**src/rtl/mem_addr_pkg.sv**
```systemverilog
// ---------------------------------------------------------------------------
// mem_addr_pkg
//
// Purpose : Shared definitions for the memory address sequencer slice.
//           Holds the sequencer state encoding and the default widths used
//           by mem_addr_sequencer and mem_addr_counter.
//
// Contents:
//   DEF_IN_AW  - default logical word-address width
//   DEF_BANK_W - default bank-select width
//   DEF_LEN_W  - default transfer-length width (words)
//   state_t    - sequencer states IDLE / RUN / FINISH
//   is_last_word - helper that flags the final word of a pass
// ---------------------------------------------------------------------------
package mem_addr_pkg;

   localparam int DEF_IN_AW  = 24;
   localparam int DEF_BANK_W = 2;
   localparam int DEF_LEN_W  = 24;

   // IDLE waits for a request, RUN streams addresses, FINISH is the single
   // cycle that carries the done pulse before returning to IDLE.
   typedef enum logic [1:0] {
      IDLE   = 2'd0,
      RUN    = 2'd1,
      FINISH = 2'd2
   } state_t;

   // The remaining-words counter holds the number of words still to be
   // handed over, including the one currently on the bus. A value of one
   // therefore marks the final word of the pass.
   function automatic logic is_last_word(input logic [DEF_LEN_W-1:0] remaining);
      return (remaining == DEF_LEN_W'(1));
   endfunction

endpackage

```
**src/rtl/mem_addr_counter.sv**
```systemverilog
// ---------------------------------------------------------------------------
// mem_addr_counter
//
// Purpose : Loadable up-counter for the logical word address. It wraps
//           naturally modulo 2^W, so the bank bits held elsewhere are never
//           disturbed when the logical address rolls over.
//
// Ports   :
//   clk      in   rising-edge clock
//   rst      in   asynchronous active-high reset, clears the count
//   load     in   load load_val on the next edge (has priority over en)
//   load_val in   W-bit value to load
//   en       in   increment by one on the next edge
//   q        out  current count
// ---------------------------------------------------------------------------
module mem_addr_counter
   import mem_addr_pkg::*;
#(
   parameter int W = DEF_IN_AW
) (
   input  logic         clk,
   input  logic         rst,
   input  logic         load,
   input  logic [W-1:0] load_val,
   input  logic         en,
   output logic [W-1:0] q
);

   // Load wins over increment so that a pass restart (which happens on the
   // same cycle as a handshake) lands exactly on the reload value.
   always_ff @(posedge clk or posedge rst) begin
      if (rst) begin
         q <= '0;
      end else if (load) begin
         q <= load_val;
      end else if (en) begin
         q <= q + W'(1);
      end
   end

endmodule

```
**src/rtl/mem_addr_sequencer.sv**
```systemverilog
// ---------------------------------------------------------------------------
// mem_addr_sequencer
//
// Purpose : Generates a run of consecutive physical word addresses
//           {bank, logical} for a memory consumer using a valid/ready
//           handshake. One address is handed over per cycle in which
//           addr_valid and addr_ready are both high, with no bubbles.
//
// Optional feature (compile-time macro MEM_ADDR_LOOP_EN):
//   when defined, an extra input "loop" exists; a transfer started with
//   loop=1 restarts at base_addr after every pass, pulsing done each pass,
//   until abort or reset. When undefined every transfer is one-shot.
//
// Ports   :
//   clk        in   rising-edge clock
//   rst        in   asynchronous active-high reset
//   start      in   single-cycle request to begin a transfer (IDLE only)
//   abort      in   cancel the transfer in progress (wins over everything)
//   base_addr  in   first logical word address
//   length     in   number of words; zero gives an empty transfer
//   bank       in   bank bits placed above the logical address
//   loop       in   repeat-forever request (MEM_ADDR_LOOP_EN builds only)
//   mem_addr   out  physical address {bank, logical}
//   addr_valid out  mem_addr is valid
//   addr_ready in   consumer accepts mem_addr this cycle
//   busy       out  high from accepted start until back in IDLE
//   done       out  one-cycle pulse at the end of each pass
// ---------------------------------------------------------------------------
module mem_addr_sequencer
   import mem_addr_pkg::*;
#(
   parameter int IN_AW  = DEF_IN_AW,
   parameter int BANK_W = DEF_BANK_W,
   parameter int LEN_W  = DEF_LEN_W
) (
   input  logic                    clk,
   input  logic                    rst,
   input  logic                    start,
   input  logic                    abort,
   input  logic [IN_AW-1:0]        base_addr,
   input  logic [LEN_W-1:0]        length,
   input  logic [BANK_W-1:0]       bank,
`ifdef MEM_ADDR_LOOP_EN
   input  logic                    loop,
`endif
   output logic [BANK_W+IN_AW-1:0] mem_addr,
   output logic                    addr_valid,
   input  logic                    addr_ready,
   output logic                    busy,
   output logic                    done
);

   state_t              state;

   logic [IN_AW-1:0]    base_q;
   logic [LEN_W-1:0]    len_q;
   logic [LEN_W-1:0]    remain_q;
   logic [BANK_W-1:0]   bank_q;
   logic                loop_q;

   logic [IN_AW-1:0]    addr_q;

   logic                accept;
   logic                xfer;
   logic                last_word;
   logic                restart;
   logic                cnt_load;
   logic                cnt_en;
   logic [IN_AW-1:0]    cnt_val;

   // The physical address is built from two registers, so it is glitch-free
   // and reads as zero straight out of reset.
   assign mem_addr = {bank_q, addr_q};

`ifdef MEM_ADDR_LOOP_EN
   // Remember the loop request of the accepted start; it only matters while
   // the sequencer is running, so it is simply overwritten by the next start.
   always_ff @(posedge clk or posedge rst) begin
      if (rst) begin
         loop_q <= 1'b0;
      end else if (accept) begin
         loop_q <= loop;
      end
   end
`else
   assign loop_q = 1'b0;
`endif

   // Decode of the events that move the sequencer. Abort masks both a new
   // start and a handshake, so it always has the final say. The word counter
   // is compared at the original length width, so the full 2^LEN_W-1 range
   // completes without any extra carry bit.
   always_comb begin
      accept    = 1'b0;
      xfer      = 1'b0;
      last_word = 1'b0;
      restart   = 1'b0;
      cnt_load  = 1'b0;
      cnt_en    = 1'b0;
      cnt_val   = base_q;

      accept    = (state == IDLE) && start && !abort;
      xfer      = (state == RUN) && addr_valid && addr_ready && !abort;
      last_word = xfer && (remain_q == LEN_W'(1));
      restart   = last_word && loop_q;

      cnt_load  = accept || restart;
      cnt_val   = accept ? base_addr : base_q;
      cnt_en    = xfer && !last_word;
   end

   // Logical address counter. It is loaded with base_addr on an accepted
   // start and again on a looped restart, and steps once per handshake.
   mem_addr_counter #(
      .W        (IN_AW)
   ) u_addr_counter (
      .clk      (clk),
      .rst      (rst),
      .load     (cnt_load),
      .load_val (cnt_val),
      .en       (cnt_en),
      .q        (addr_q)
   );

   // Main control FSM with registered handshake/status outputs. addr_valid
   // is cleared on the same edge as the final handshake so the consumer never
   // sees a stale extra word. done is a default-low pulse raised only when a
   // pass completes normally; abort paths never raise it.
   always_ff @(posedge clk or posedge rst) begin
      if (rst) begin
         state      <= IDLE;
         base_q     <= '0;
         len_q      <= '0;
         remain_q   <= '0;
         bank_q     <= '0;
         addr_valid <= 1'b0;
         busy       <= 1'b0;
         done       <= 1'b0;
      end else begin
         done <= 1'b0;

         case (state)
            IDLE: begin
               addr_valid <= 1'b0;
               busy       <= 1'b0;
               if (accept) begin
                  base_q <= base_addr;
                  len_q  <= length;
                  bank_q <= bank;
                  busy   <= 1'b1;
                  if (length == '0) begin
                     state    <= FINISH;
                     remain_q <= '0;
                     done     <= 1'b1;
                  end else begin
                     state      <= RUN;
                     remain_q   <= length;
                     addr_valid <= 1'b1;
                  end
               end
            end

            RUN: begin
               if (abort) begin
                  state      <= IDLE;
                  remain_q   <= '0;
                  addr_valid <= 1'b0;
                  busy       <= 1'b0;
               end else if (xfer) begin
                  if (last_word) begin
                     done <= 1'b1;
                     if (loop_q) begin
                        remain_q <= len_q;
                     end else begin
                        state      <= FINISH;
                        remain_q   <= '0;
                        addr_valid <= 1'b0;
                     end
                  end else begin
                     remain_q <= remain_q - LEN_W'(1);
                  end
               end
            end

            FINISH: begin
               state      <= IDLE;
               addr_valid <= 1'b0;
               busy       <= 1'b0;
            end

            default: begin
               state      <= IDLE;
               remain_q   <= '0;
               addr_valid <= 1'b0;
               busy       <= 1'b0;
            end
         endcase
      end
   end

endmodule
```
**config.mk**
```make
export PLATFORM = ihp-sg13g2
export DESIGN_NAME = mem_addr_sequencer
export DESIGN_NICKNAME = d
export VERILOG_FILES = /design/src/rtl/mem_addr_pkg.sv /design/src/rtl/mem_addr_counter.sv /design/src/rtl/mem_addr_sequencer.sv
export SDC_FILE = /design/constraint.sdc
export NUM_CORES = 1
export LEC_CHECK = 0
export BUFFER_PORTS_ARGS = -buffer_cell sg13g2_buf_2
export CORE_UTILIZATION = 40
export CTS_CLUSTER_SIZE = 4
export DETAILED_ROUTE_END_ITERATION = 12
export PLACE_DENSITY = 0.65
export SKIP_CTS_REPAIR_TIMING = 1
export SYNTH_ARGS = -nofsm -noshare
export SYNTH_HDL_FRONTEND = slang
export SYNTH_SLANG_ARGS = --single-unit
```
**constraint.sdc**
```tcl
create_clock -name clk -period 1.8 [get_ports clk]
set_input_delay 0.18 -clock clk [delete_from_list [all_inputs] [get_ports clk]]
set_output_delay 0.18 -clock clk [all_outputs]
set_load 0.005 [all_outputs]
```
==> flow_metrics.tcl, run 1 <==
set metrics [dict create \
    status "completed" \
    ys_types 29 \
    initial_utilization_pct 41.76 \
    maxUsedRoutingLayer "Metal4" \
    pwr-share-comb_pct 19.5 \
    arrival_ns 1.67 \
    ys_warn_count 1 \
    coreArea_sq_mm 0.01423 \
    path_clk_slew_ns 0.05 \
    drt-total-wl_um 14060 \
    preCtsSetupSlack_ns 0.2637 \
    grt_max_degree 9 \
    ys_seq_area_share_pct 45.35 \
    numPortBuffers 83 \
    die_h_um 156.9 \
    antenna_found_initial 0 \
    cts.sink_count 55 \
    cts_root_buffer "buf_4" \
    place_congestion 0.4988 \
    grt_setup_unrepaired "false" \
    drt_pass1_iterations 4 \
    diodes 0 \
    power_mw 3.252 \
    synth_compound_area_share_pct 17.34 \
    die-area_sq_mm 0.02461 \
    grt-ovfl-total 0 \
    drive_gt1_share_pct 19.46 \
    syn_area_per_cell_sq_um 14.82 \
    swShare_pct 24.46 \
    synth-seq-cells 55 \
    path_max_fanout 8 \
    num_io_pins 84 \
    yosys.area_share.simple_pct 27.88 \
    htreeDepth 3 \
    cts_tree "done" \
    tap_cells 0 \
    vias 3290 \
    finalSetupTns_ns 0 \
    critical_path_class "reg2reg" \
    synthXorXnorAreaFrac_pct 3.909 \
    power.switching_mw 0.7956 \
    grt_pass1_vias 3387 \
    ir_worst_vdd_v 0.004399 \
    avgViaCountPerCell 6.401 \
    r2r-start "remain_q[6]$_DFFE_PP0P_" \
    p_clk_share_pct 13.7 \
    grt_pass1_wl_um 21610 \
    drtIter0Drc 279 \
    area_growth_pct 17.10 \
    fin_skew_ns 0.008760 \
    synth_nets 456 \
    seq_power_share_pct 66.7 \
    cap_violations 0 \
    synth_comb_area_leader "simple AND/OR/NAND/NOR gates" \
    hold-path-cell-count 3 \
    required_ns 1.91 \
    holdCritPathClass "in2reg" \
    syn_area_sq_mm 0.005942 \
    internal_power_mw 2.456 \
    critPathCaptureType "flip-flop" \
    utilization_pct 48.90 \
    setup_viol 0 \
    numCtsBuffers 9 \
    maxSlewViolCount 0 \
    rows 31 \
    final.period_utilization_pct 86.77 \
    hpwl_um 11340 \
    nNetsFinal 570 \
    wire_per_inst_um 27.35 \
    worst_slack_ns 0.2381 \
    worstSetupStartpoint "remain_q[6]$_DFFE_PP0P_" \
    metal4_length_um 350 \
    maxSlewHeadroom_pct 85.84 \
    fillCellCount 877 \
    clockBufferDepth 2 \
    max_slew.worst_pin.slew_ns 0.3551 \
    muxShareOfSynthArea_pct 0.9161 \
    power_leakage_nw 478.4 \
    hold_start "base_addr[17]" \
    ff2ff_path_depth 7 \
    drv_fanout 0 \
    syn_inst 401 \
    antenna_left 0 \
    hold_viol 0 \
    routed-wl-metal3_um 6379 \
    die_w_um 156.9 \
    metal2_length_um 7328 \
    drc 0 \
    ys.flop_type "dfrbpq_1" \
    p_per_area_mw_per_mm2 467.4 \
    fmax_mhz 640.2 \
    fin_crit_ns 1.562 \
    clk_latency_ns 0.23 \
    startpoint_type "flip-flop" \
    grtUsageTotal_pct 7.651 \
]
==> kinds of logic after synthesis <==
logic type / Yosys count
AO/OA/AOI/OAI: 103
flip-flops: 55
AND/OR/NAND/NOR: 185
buffers and inverters: 39
XOR/XNOR: 16
multiplexers: 3
==> cell type report <==
| type | count | area (sq um) | share of cell area [%] |
|---|---|---|---|
| Multi-Input combinational cell | 307 | 2974 | 42.74 |
| Sequential cell | 55 | 2694 | 38.72 |
| Timing Repair Buffer | 123 | 1051 | 15.10 |
| Clock buffer | 9 | 130.6 | 1.877 |
| Inverter | 19 | 103.4 | 1.486 |
| Clock inverter | 1 | 5.443 | 0.07823 |
==> routing by layer <==
layer / GRT usage (%) / vias up
Metal1: - / 1715
Metal2: 18.68 / 1504
Metal3: 12.42 / 71
Metal4: 0.1855 / 0
Metal5: 0 / -
==> final timing paths <==
path / to / slack, ns
min: u_addr_counter.q[17]$_DFFE_PP0P_ / 0.10
max in group asynchronous: bank_q[0]$_DFFE_PP0P_ / 0.99
min in group asynchronous: remain_q[14]$_DFFE_PP0P_ / 0.29
max: u_addr_counter.q[13]$_DFFE_PP0P_ / 0.24
max reg2reg: u_addr_counter.q[13]$_DFFE_PP0P_ / 0.24
min reg2reg: remain_q[12]$_DFFE_PP0P_ / 0.32
==> Yosys cell counts (2+ instances only) <==
cell type  count  share of area, %
and4_1         2              0.49
nand2_1       49               6.0
or4_1          2              0.49
nor3_1        24               3.7
nand3_1       15               2.3
nor4_1        25               4.6
nor2b_1        5              0.76
a221oi_1       9               2.2
nand2b_1       3              0.46
xnor2_1       16               3.9
nand4_1        7               1.3
and2_1         6              0.92
dfrbpq_1      55                45
a21o_1         5               1.1
a22oi_1       16               2.9
nor4_2         2              0.73
o21ai_1       52               7.9
buf_1         14               1.7
buf_2          5              0.76
or2_1          2              0.31
a21oi_1       21               3.2
nand3b_1       2              0.43
nor2_1        35               4.3
inv_1         19               1.7
mux2_1         3              0.92
and3_1         4              0.86
==> worst max-delay path: stages (launching register included) <==
cell	delay, ns
dfrbpq_1	0.23
or4_1	0.27
nor4_1	0.14
and4_1	0.32
buf_1	0.18
nor3_1	0.09
a221oi_1	0.15
nor3_1	0.07
==> layout by cell type (no fill, tap or decap), types with 2 or more instances in the layout <==
master,instances
a21o_1,5
a21oi_1,21
a221oi_1,9
a22oi_1,16
and2_1,6
and3_1,4
and4_1,2
buf_1,36
buf_2,87
buf_4,9
dfrbpq_1,55
inv_1,20
mux2_1,3
nand2_1,49
nand2b_1,3
nand3_1,15
nand3b_1,2
nand4_1,7
nor2_1,35
nor2b_1,5
nor3_1,24
nor4_1,25
nor4_2,2
o21ai_1,52
or2_1,2
or4_1,2
xnor2_1,16
==> through the flow <==
step | instances | area (sq um) | hold slack, ns
3_5_place_dp | 504 | 6822 | 0.2983
6_report | 514 | 6958 | 0.1046
4_1_cts | 514 | 6958 | 0.09468
5_1_grt | 514 | 6958 | 0.08187
2_1_floorplan | 401 | 5942 | 0.2729
3_3_place_gp | 504 | 6822 | 0.2949
==> registers in the layout, indices dropped and copies added (netlist names) <==
register	cells
remain_q	24
state	2
bank_q	2
busy	1
addr_valid	1
done	1
u_addr_counter.q	24
==> power groups by stage <==
stage | clock [mW] | sequential [mW] | combinational (mW)
floorplan | 0 | 2.14 | 0.377
global placement | 0 | 2.18 | 0.625
detailed placement | 0 | 2.19 | 0.629
CTS | 0.457 | 2.17 | 0.635
global route | 0.496 | 2.20 | 0.711
finish | 0.446 | 2.17 | 0.636
(Power assumes the default switching activity.)
==> inputs of run 2 (changes only) <==
==> constraint.sdc (replaced) <==
create_clock -name clk -period 1.8 [get_ports clk]
set_input_delay 0.36 -clock clk [delete_from_list [all_inputs] [get_ports clk]]
set_output_delay 0.36 -clock clk [all_outputs]
set_load 0.005 [all_outputs]
==> run 2 against run 1 <==
  * Clock power is essentially flat
  * Clock-buffer cell count is the same
  * Sequential share of layout area shrank 0.20 points
  * Die area is the same
  * Register-to-register slack lost 0.02 ns
  * Cell count grew 0.58%
  * Sequential cell count is the same
  * Wire length shrank 1.4%
  * Worst hold slack gained 0.17 ns
  * Worst setup slack lost 0.015 ns
  * Final area grew 0.52%
  * Largest power group unchanged
==> flow_metrics.tcl, run 2 (synthesized netlist as in run 1, its figures left out) <==
set metrics [dict create \
    status "completed" \
    fin_crit_ns 1.577 \
    hpwl_um 11210 \
    routed-wl-metal3_um 6113 \
    regToRegSetupSlack_ns 0.22 \
    critPathCaptureType "flip-flop" \
    place_congestion 0.5064 \
    power_leakage_nw 475.2 \
    holdCritPathClass "in2reg" \
    die_h_um 156.9 \
    grt-ovfl-total 0 \
    ir_worst_vdd_v 0.004277 \
    antenna_found_initial 0 \
    htreeDepth 3 \
    diodes 0 \
    drt_pass1_iterations 4 \
    fin_skew_ns 0.005550 \
    drt-total-wl_um 13860 \
    metal2_length_um 7206 \
    min_to "u_addr_counter.q[0]$_DFFE_PP0P_" \
    p_per_area_mw_per_mm2 464.4 \
    antenna_left 0 \
    cap_violations 0 \
    critical_path_class "reg2reg" \
    grt_max_degree 9 \
    grt_pass1_wl_um 21450 \
    numCtsBuffers 9 \
    final_cell_mix "87 x buf_2, 55 x dfrbpq_1, 52 x o21ai_1" \
    num_io_pins 84 \
    r2r-start "remain_q[6]$_DFFE_PP0P_" \
    max_slew.worst_pin.slew_ns 0.3525 \
    reg.largest.list "remain_q x24, u_addr_counter.q x24" \
    drtIter0Drc 214 \
    area_growth_pct 17.71 \
    path_clk_slew_ns 0.05 \
    avgViaCountPerCell 6.439 \
    startpoint_type "flip-flop" \
    rows 31 \
    drc 0 \
    required_ns 1.90 \
    tap_cells 0 \
    drv_fanout 0 \
    initial_utilization_pct 41.76 \
    clockBufferDepth 2 \
    maxSlewHeadroom_pct 85.94 \
    numPortBuffers 83 \
    path_max_fanout 7 \
    arrival_ns 1.68 \
    fillCellCount 880 \
    ff2ff_path_depth 7 \
    clk_latency_ns 0.24 \
    worst_slack_ns 0.2226 \
    r2r_end "u_addr_counter.q[5]$_DFFE_PP0P_" \
    finalSetupTns_ns 0 \
    cts.sink_count 55 \
    hold_start "base_addr[0]" \
    hold_viol 0 \
    grt_setup_unrepaired "false" \
    metal4_length_um 543 \
    cts_tree "done" \
    grt_pass1_vias 3324 \
    wire_per_inst_um 26.81 \
    die_w_um 156.9 \
    grtUsageTotal_pct 7.704 \
    final.period_utilization_pct 87.63 \
    vias 3329 \
    maxSlewViolCount 0 \
    fmax_mhz 634.0 \
    coreArea_sq_mm 0.01423 \
    drive_gt1_share_pct 19.73 \
    cts_root_buffer "buf_4" \
    layout_commonest_cell "buf_2" \
    setup_viol 0 \
    nNetsFinal 573 \
    die-area_sq_mm 0.02461 \
    preCtsSetupSlack_ns 0.1796 \
    hold-path-cell-count 3 \
]
-- run 2: through the flow --
stage | power (mW) | hold slack, ns | cells | instance area, sq um | utilization, %
after floorplan | 2.521 | 0.2729 | 401 | 5942 | -
after global placement | 2.805 | 0.2939 | 507 | 6858 | 48.20
after detailed placement | 2.825 | 0.3008 | 507 | 6858 | 48.20
after CTS | 3.263 | 0.2655 | 517 | 6995 | 49.15
after global routing | 3.413 | 0.2514 | 517 | 6995 | 49.15
final | 3.248 | 0.2762 | 517 | 6995 | 49.15
-- run 2: area by class of cell --
cell class	count	area [sq um]	share of cell area, %
Timing Repair Buffer	126	1087	15.54
Multi-Input combinational cell	307	2974	42.52
Clock buffer	9	130.6	1.868
Clock inverter	1	5.443	0.07782
Inverter	19	103.4	1.479
Sequential cell	55	2694	38.52
-- run 2: how the worst max path moves through the flow --
stage | start | end | cells after the start
6_report | remain_q[6]$_DFFE_PP0P_ | u_addr_counter.q[5]$_DFFE_PP0P_ | 7
5_1_grt | remain_q[6]$_DFFE_PP0P_ | u_addr_counter.q[5]$_DFFE_PP0P_ | 7
4_1_cts | remain_q[6]$_DFFE_PP0P_ | u_addr_counter.q[5]$_DFFE_PP0P_ | 7
3_5_place_dp | addr_ready | u_addr_counter.q[5]$_DFFE_PP0P_ | 8
3_3_place_gp | addr_ready | u_addr_counter.q[13]$_DFFE_PP0P_ | 8
2_1_floorplan | rst | addr_valid$_DFFE_PP0P_ | 1
-- run 2: per-layer routing --
layer / part of all wire, % / global-route usage [%]
Metal2: 52 / 19.40
Metal3: 44 / 12.13
Metal4: 3.9 / 0.07418
Metal5: 0 / 0
-- run 2: worst max-delay path: stages (launching register included) --
cell      delay, ns
dfrbpq_1       0.24
or4_1          0.29
nor4_1         0.13
and4_1         0.27
buf_1          0.17
or2_1          0.13
o21ai_1        0.08
a221oi_1       0.13
-- run 2: where the power goes --
part | switching (mW) | total (mW) | internal, mW
Combinational | 0.347 | 0.634 | 0.287
Clock | 0.259 | 0.446 | 0.186
Sequential | 0.183 | 2.17 | 1.99
==> inputs of run 3 (changes only) <==
--- a/config.mk
+++ b/config.mk
@@ -5,11 +5,12 @@
 export SDC_FILE = /design/constraint.sdc
 export NUM_CORES = 1
 export LEC_CHECK = 0
+export ABC_AREA = 1
 export BUFFER_PORTS_ARGS = -buffer_cell sg13g2_buf_2
 export CORE_UTILIZATION = 40
 export CTS_CLUSTER_SIZE = 4
 export DETAILED_ROUTE_END_ITERATION = 12
-export PLACE_DENSITY = 0.65
+export PLACE_DENSITY = 0.66
 export SKIP_CTS_REPAIR_TIMING = 1
 export SYNTH_ARGS = -nofsm -noshare
 export SYNTH_HDL_FRONTEND = slang
==> run 3 against run 2 <==
  * Non-clock buffer count grew 35
  * Critical path depth grew 13
  * Sequential cell count is the same
  * Clock-buffer cell count is the same
  * Area after synthesis shrank 3.5%
  * Cell count grew 9.7%
  * Maximum frequency shrank 9.2%
  * Global-route usage shrank 0.092 points
  * Critical endpoint is now remain_q[9]$_DFFE_PP0P_
  * Wire length shrank 1.9%
  * Combinational power grew 12%
  * Critical path type unchanged
==> flow_metrics.tcl, run 3 <==
set metrics [dict create \
    startpoint_type "flip-flop" \
    final_cells 567 \
    synth_compound_area_share_pct 19.61 \
    syn_inst 410 \
    syn_area_sq_mm 0.005734 \
    detailed_place.area_sq_mm 0.006764 \
    antenna_found_initial 0 \
    required_ns 1.91 \
    syn_area_per_cell_sq_um 13.98 \
    ys.flop_type "dfrbpq_1" \
    avgViaCountPerCell 5.896 \
    muxShareOfSynthArea_pct 0.6330 \
    drt-total-wl_um 13590 \
    synth_nets 465 \
    initial_utilization_pct 41.10 \
    metal4_length_um 518 \
    cts_tree "done" \
    fin_crit_ns 1.738 \
    wire_per_inst_um 23.97 \
    yosysMostFrequentCell "inv_1" \
    cts_root_buffer "buf_4" \
    antenna_left 0 \
    maxSlewViolCount 0 \
    critical_path_class "reg2reg" \
    maxUsedRoutingLayer "Metal4" \
    hold_start "base_addr[16]" \
    max_slew.worst_pin.slew_ns 0.3312 \
    crit_family "buffers and inverters" \
    hold-path-cell-count 3 \
    drive_gt1_share_pct 23.99 \
    diodes 0 \
    coreArea_sq_mm 0.01395 \
    final.period_utilization_pct 96.54 \
    fmax_mhz 575.4 \
    grt_pass1_wl_um 20820 \
    tap_cells 0 \
    drt_pass1_iterations 4 \
    regToRegSetupSlack_ns 0.06 \
    clockBufferDepth 2 \
    numCtsBuffers 9 \
    synthTopCellsByArea "dfrbpq_1 47%, o21ai_1 7.1%, nand2_1 6.3%" \
    cap_violations 0 \
    path_max_fanout 3 \
    final_cell_mix "85 x buf_2, 74 x buf_1, 59 x inv_1" \
    ys_types 27 \
    synth_top_area_share_pct 47.00 \
    yosys.area.top_type "dfrbpq_1" \
    power_leakage_nw 450.5 \
    status "completed" \
    path_clk_slew_ns 0.06 \
    grt_max_degree 9 \
    grtUsageTotal_pct 7.612 \
    final_area_sq_mm 0.007189 \
    hold_viol 0 \
    routed-wl-metal3_um 5666 \
    htreeDepth 3 \
    cpMostUsedCell "buf_1" \
    grt-ovfl-total 0 \
    vias 3343 \
    die-area_sq_mm 0.02394 \
    setup_viol 0 \
    ir_worst_vdd_v 0.008639 \
    yosys.area_share.simple_pct 23.61 \
    worst_slack_ns 0.06223 \
    preCtsSetupSlack_ns -0.03243 \
    num_io_pins 84 \
    dp_cells 529 \
    synthXorXnorAreaFrac_pct 1.266 \
    reg.largest.list "remain_q x24, u_addr_counter.q x24" \
    metal2_length_um 7406 \
    whs_ns 0.2949 \
    die_w_um 154.7 \
    ys_seq_area_share_pct 47.00 \
    drc 0 \
    cts.sink_count 55 \
    critPathCaptureType "flip-flop" \
    path_cells "nor2_2 -> nand2_2 -> inv_2 -> nand2_2 -> nor2_2 -> nand2_2 -> nor2_2 -> nand2_2 -> nor2_2 -> buf_1 -> buf_1 -> buf_1 -> buf_1 -> buf_1 -> buf_1 -> buf_1 -> buf_1 -> buf_1 -> a22oi_1 -> o21ai_1" \
    worst-path-buf-inv 10 \
    drtIter0Drc 192 \
    hpwl_um 10670 \
    crit_path_max_incr_delay_ns 0.20 \
    clk_latency_ns 0.24 \
    area_growth_pct 25.38 \
    grt_pass1_vias 3287 \
    utilization_pct 51.53 \
    rows 31 \
    holdCritPathClass "in2reg" \
    power_mw 3.314 \
    nNetsFinal 623 \
    arrival_ns 1.85 \
    fin_skew_ns 0.009455 \
    grt_setup_unrepaired "true" \
    numPortBuffers 83 \
    min_to "u_addr_counter.q[16]$_DFFE_PP0P_" \
    ff2ff_path_depth 20 \
    synth-seq-cells 55 \
    slowest_stage "dfrbpq_2" \
    drv_fanout 0 \
    p_per_area_mw_per_mm2 461.0 \
    synth_comb_area_leader "simple AND/OR/NAND/NOR gates" \
    layout_commonest_cell "buf_2" \
    maxSlewHeadroom_pct 86.79 \
    r2r-start "remain_q[1]$_DFFE_PP0P_" \
    ys_warn_count 1 \
    r2r_end "remain_q[9]$_DFFE_PP0P_" \
    finalSetupTns_ns 0 \
    place_congestion 0.5096 \
    die_h_um 154.7 \
    synth_common_cells "61 x inv_1, 55 x dfrbpq_1, 50 x nand2_1" \
]
run 3: cell types whose count changed after synthesis, moves of 4 or more:
cell and change:
a21oi_1 +14, nor2_2 +6, nor2_1 +10, nor3_2 +6, o21ai_1 -7, nand2_2 +4
inv_1 +42, nor4_1 -14, xnor2_1 -11, a22oi_1 +9, nand3_1 -6, nor3_1 -18
run 3: layer usage:
layer	GRT usage [%]	vias to the layer above
Metal5	0	-
Metal4	0.09555	0
Metal3	11.64	77
Metal2	19.66	1518
Metal1	-	1748
run 3: worst max-delay path by stage:
stage | to | start | depth (start not counted)
after floorplan | u_addr_counter.q[20]$_DFFE_PP0P_ | u_addr_counter.q[0]$_DFFE_PP0P_ | 12
after global placement | remain_q[19]$_DFFE_PP0P_ | remain_q[0]$_DFFE_PP0P_ | 20
after detailed placement | remain_q[19]$_DFFE_PP0P_ | remain_q[0]$_DFFE_PP0P_ | 20
after CTS | remain_q[19]$_DFFE_PP0P_ | remain_q[0]$_DFFE_PP0P_ | 20
after global routing | remain_q[9]$_DFFE_PP0P_ | remain_q[1]$_DFFE_PP0P_ | 20
final | remain_q[9]$_DFFE_PP0P_ | remain_q[1]$_DFFE_PP0P_ | 20
run 3: area by class of cell:
type	instances	area [sq um]
clock inverter	1	5.443
inverter	63	355.6
fill	846	6760
multi-input combinational	278	2649
sequential	55	2702
timing repair buffer	161	1346
clock buffer	9	130.6
run 3: cells by family after synthesis:
family | after synthesis
AND/OR/NAND/NOR | 157
AO/OA/AOI/OAI | 114
buffers and inverters | 77
flip-flops | 55
XOR/XNOR | 5
multiplexers | 2
run 3: worst min-delay path, delay by kind of cell:
family,cells,cell delay [ns]
AOI/OAI and AO/OA,1,0.05
buffers and inverters,1,0.06
and+or+nand+nor,1,0.03
run 3: power by group:
part / internal, mW / switching, mW / total, mW
Sequential: 2.00 / 0.154 / 2.15
Combinational: 0.316 / 0.395 / 0.710
Clock: 0.186 / 0.262 / 0.449
Total: 2.50 / 0.811 / 3.31
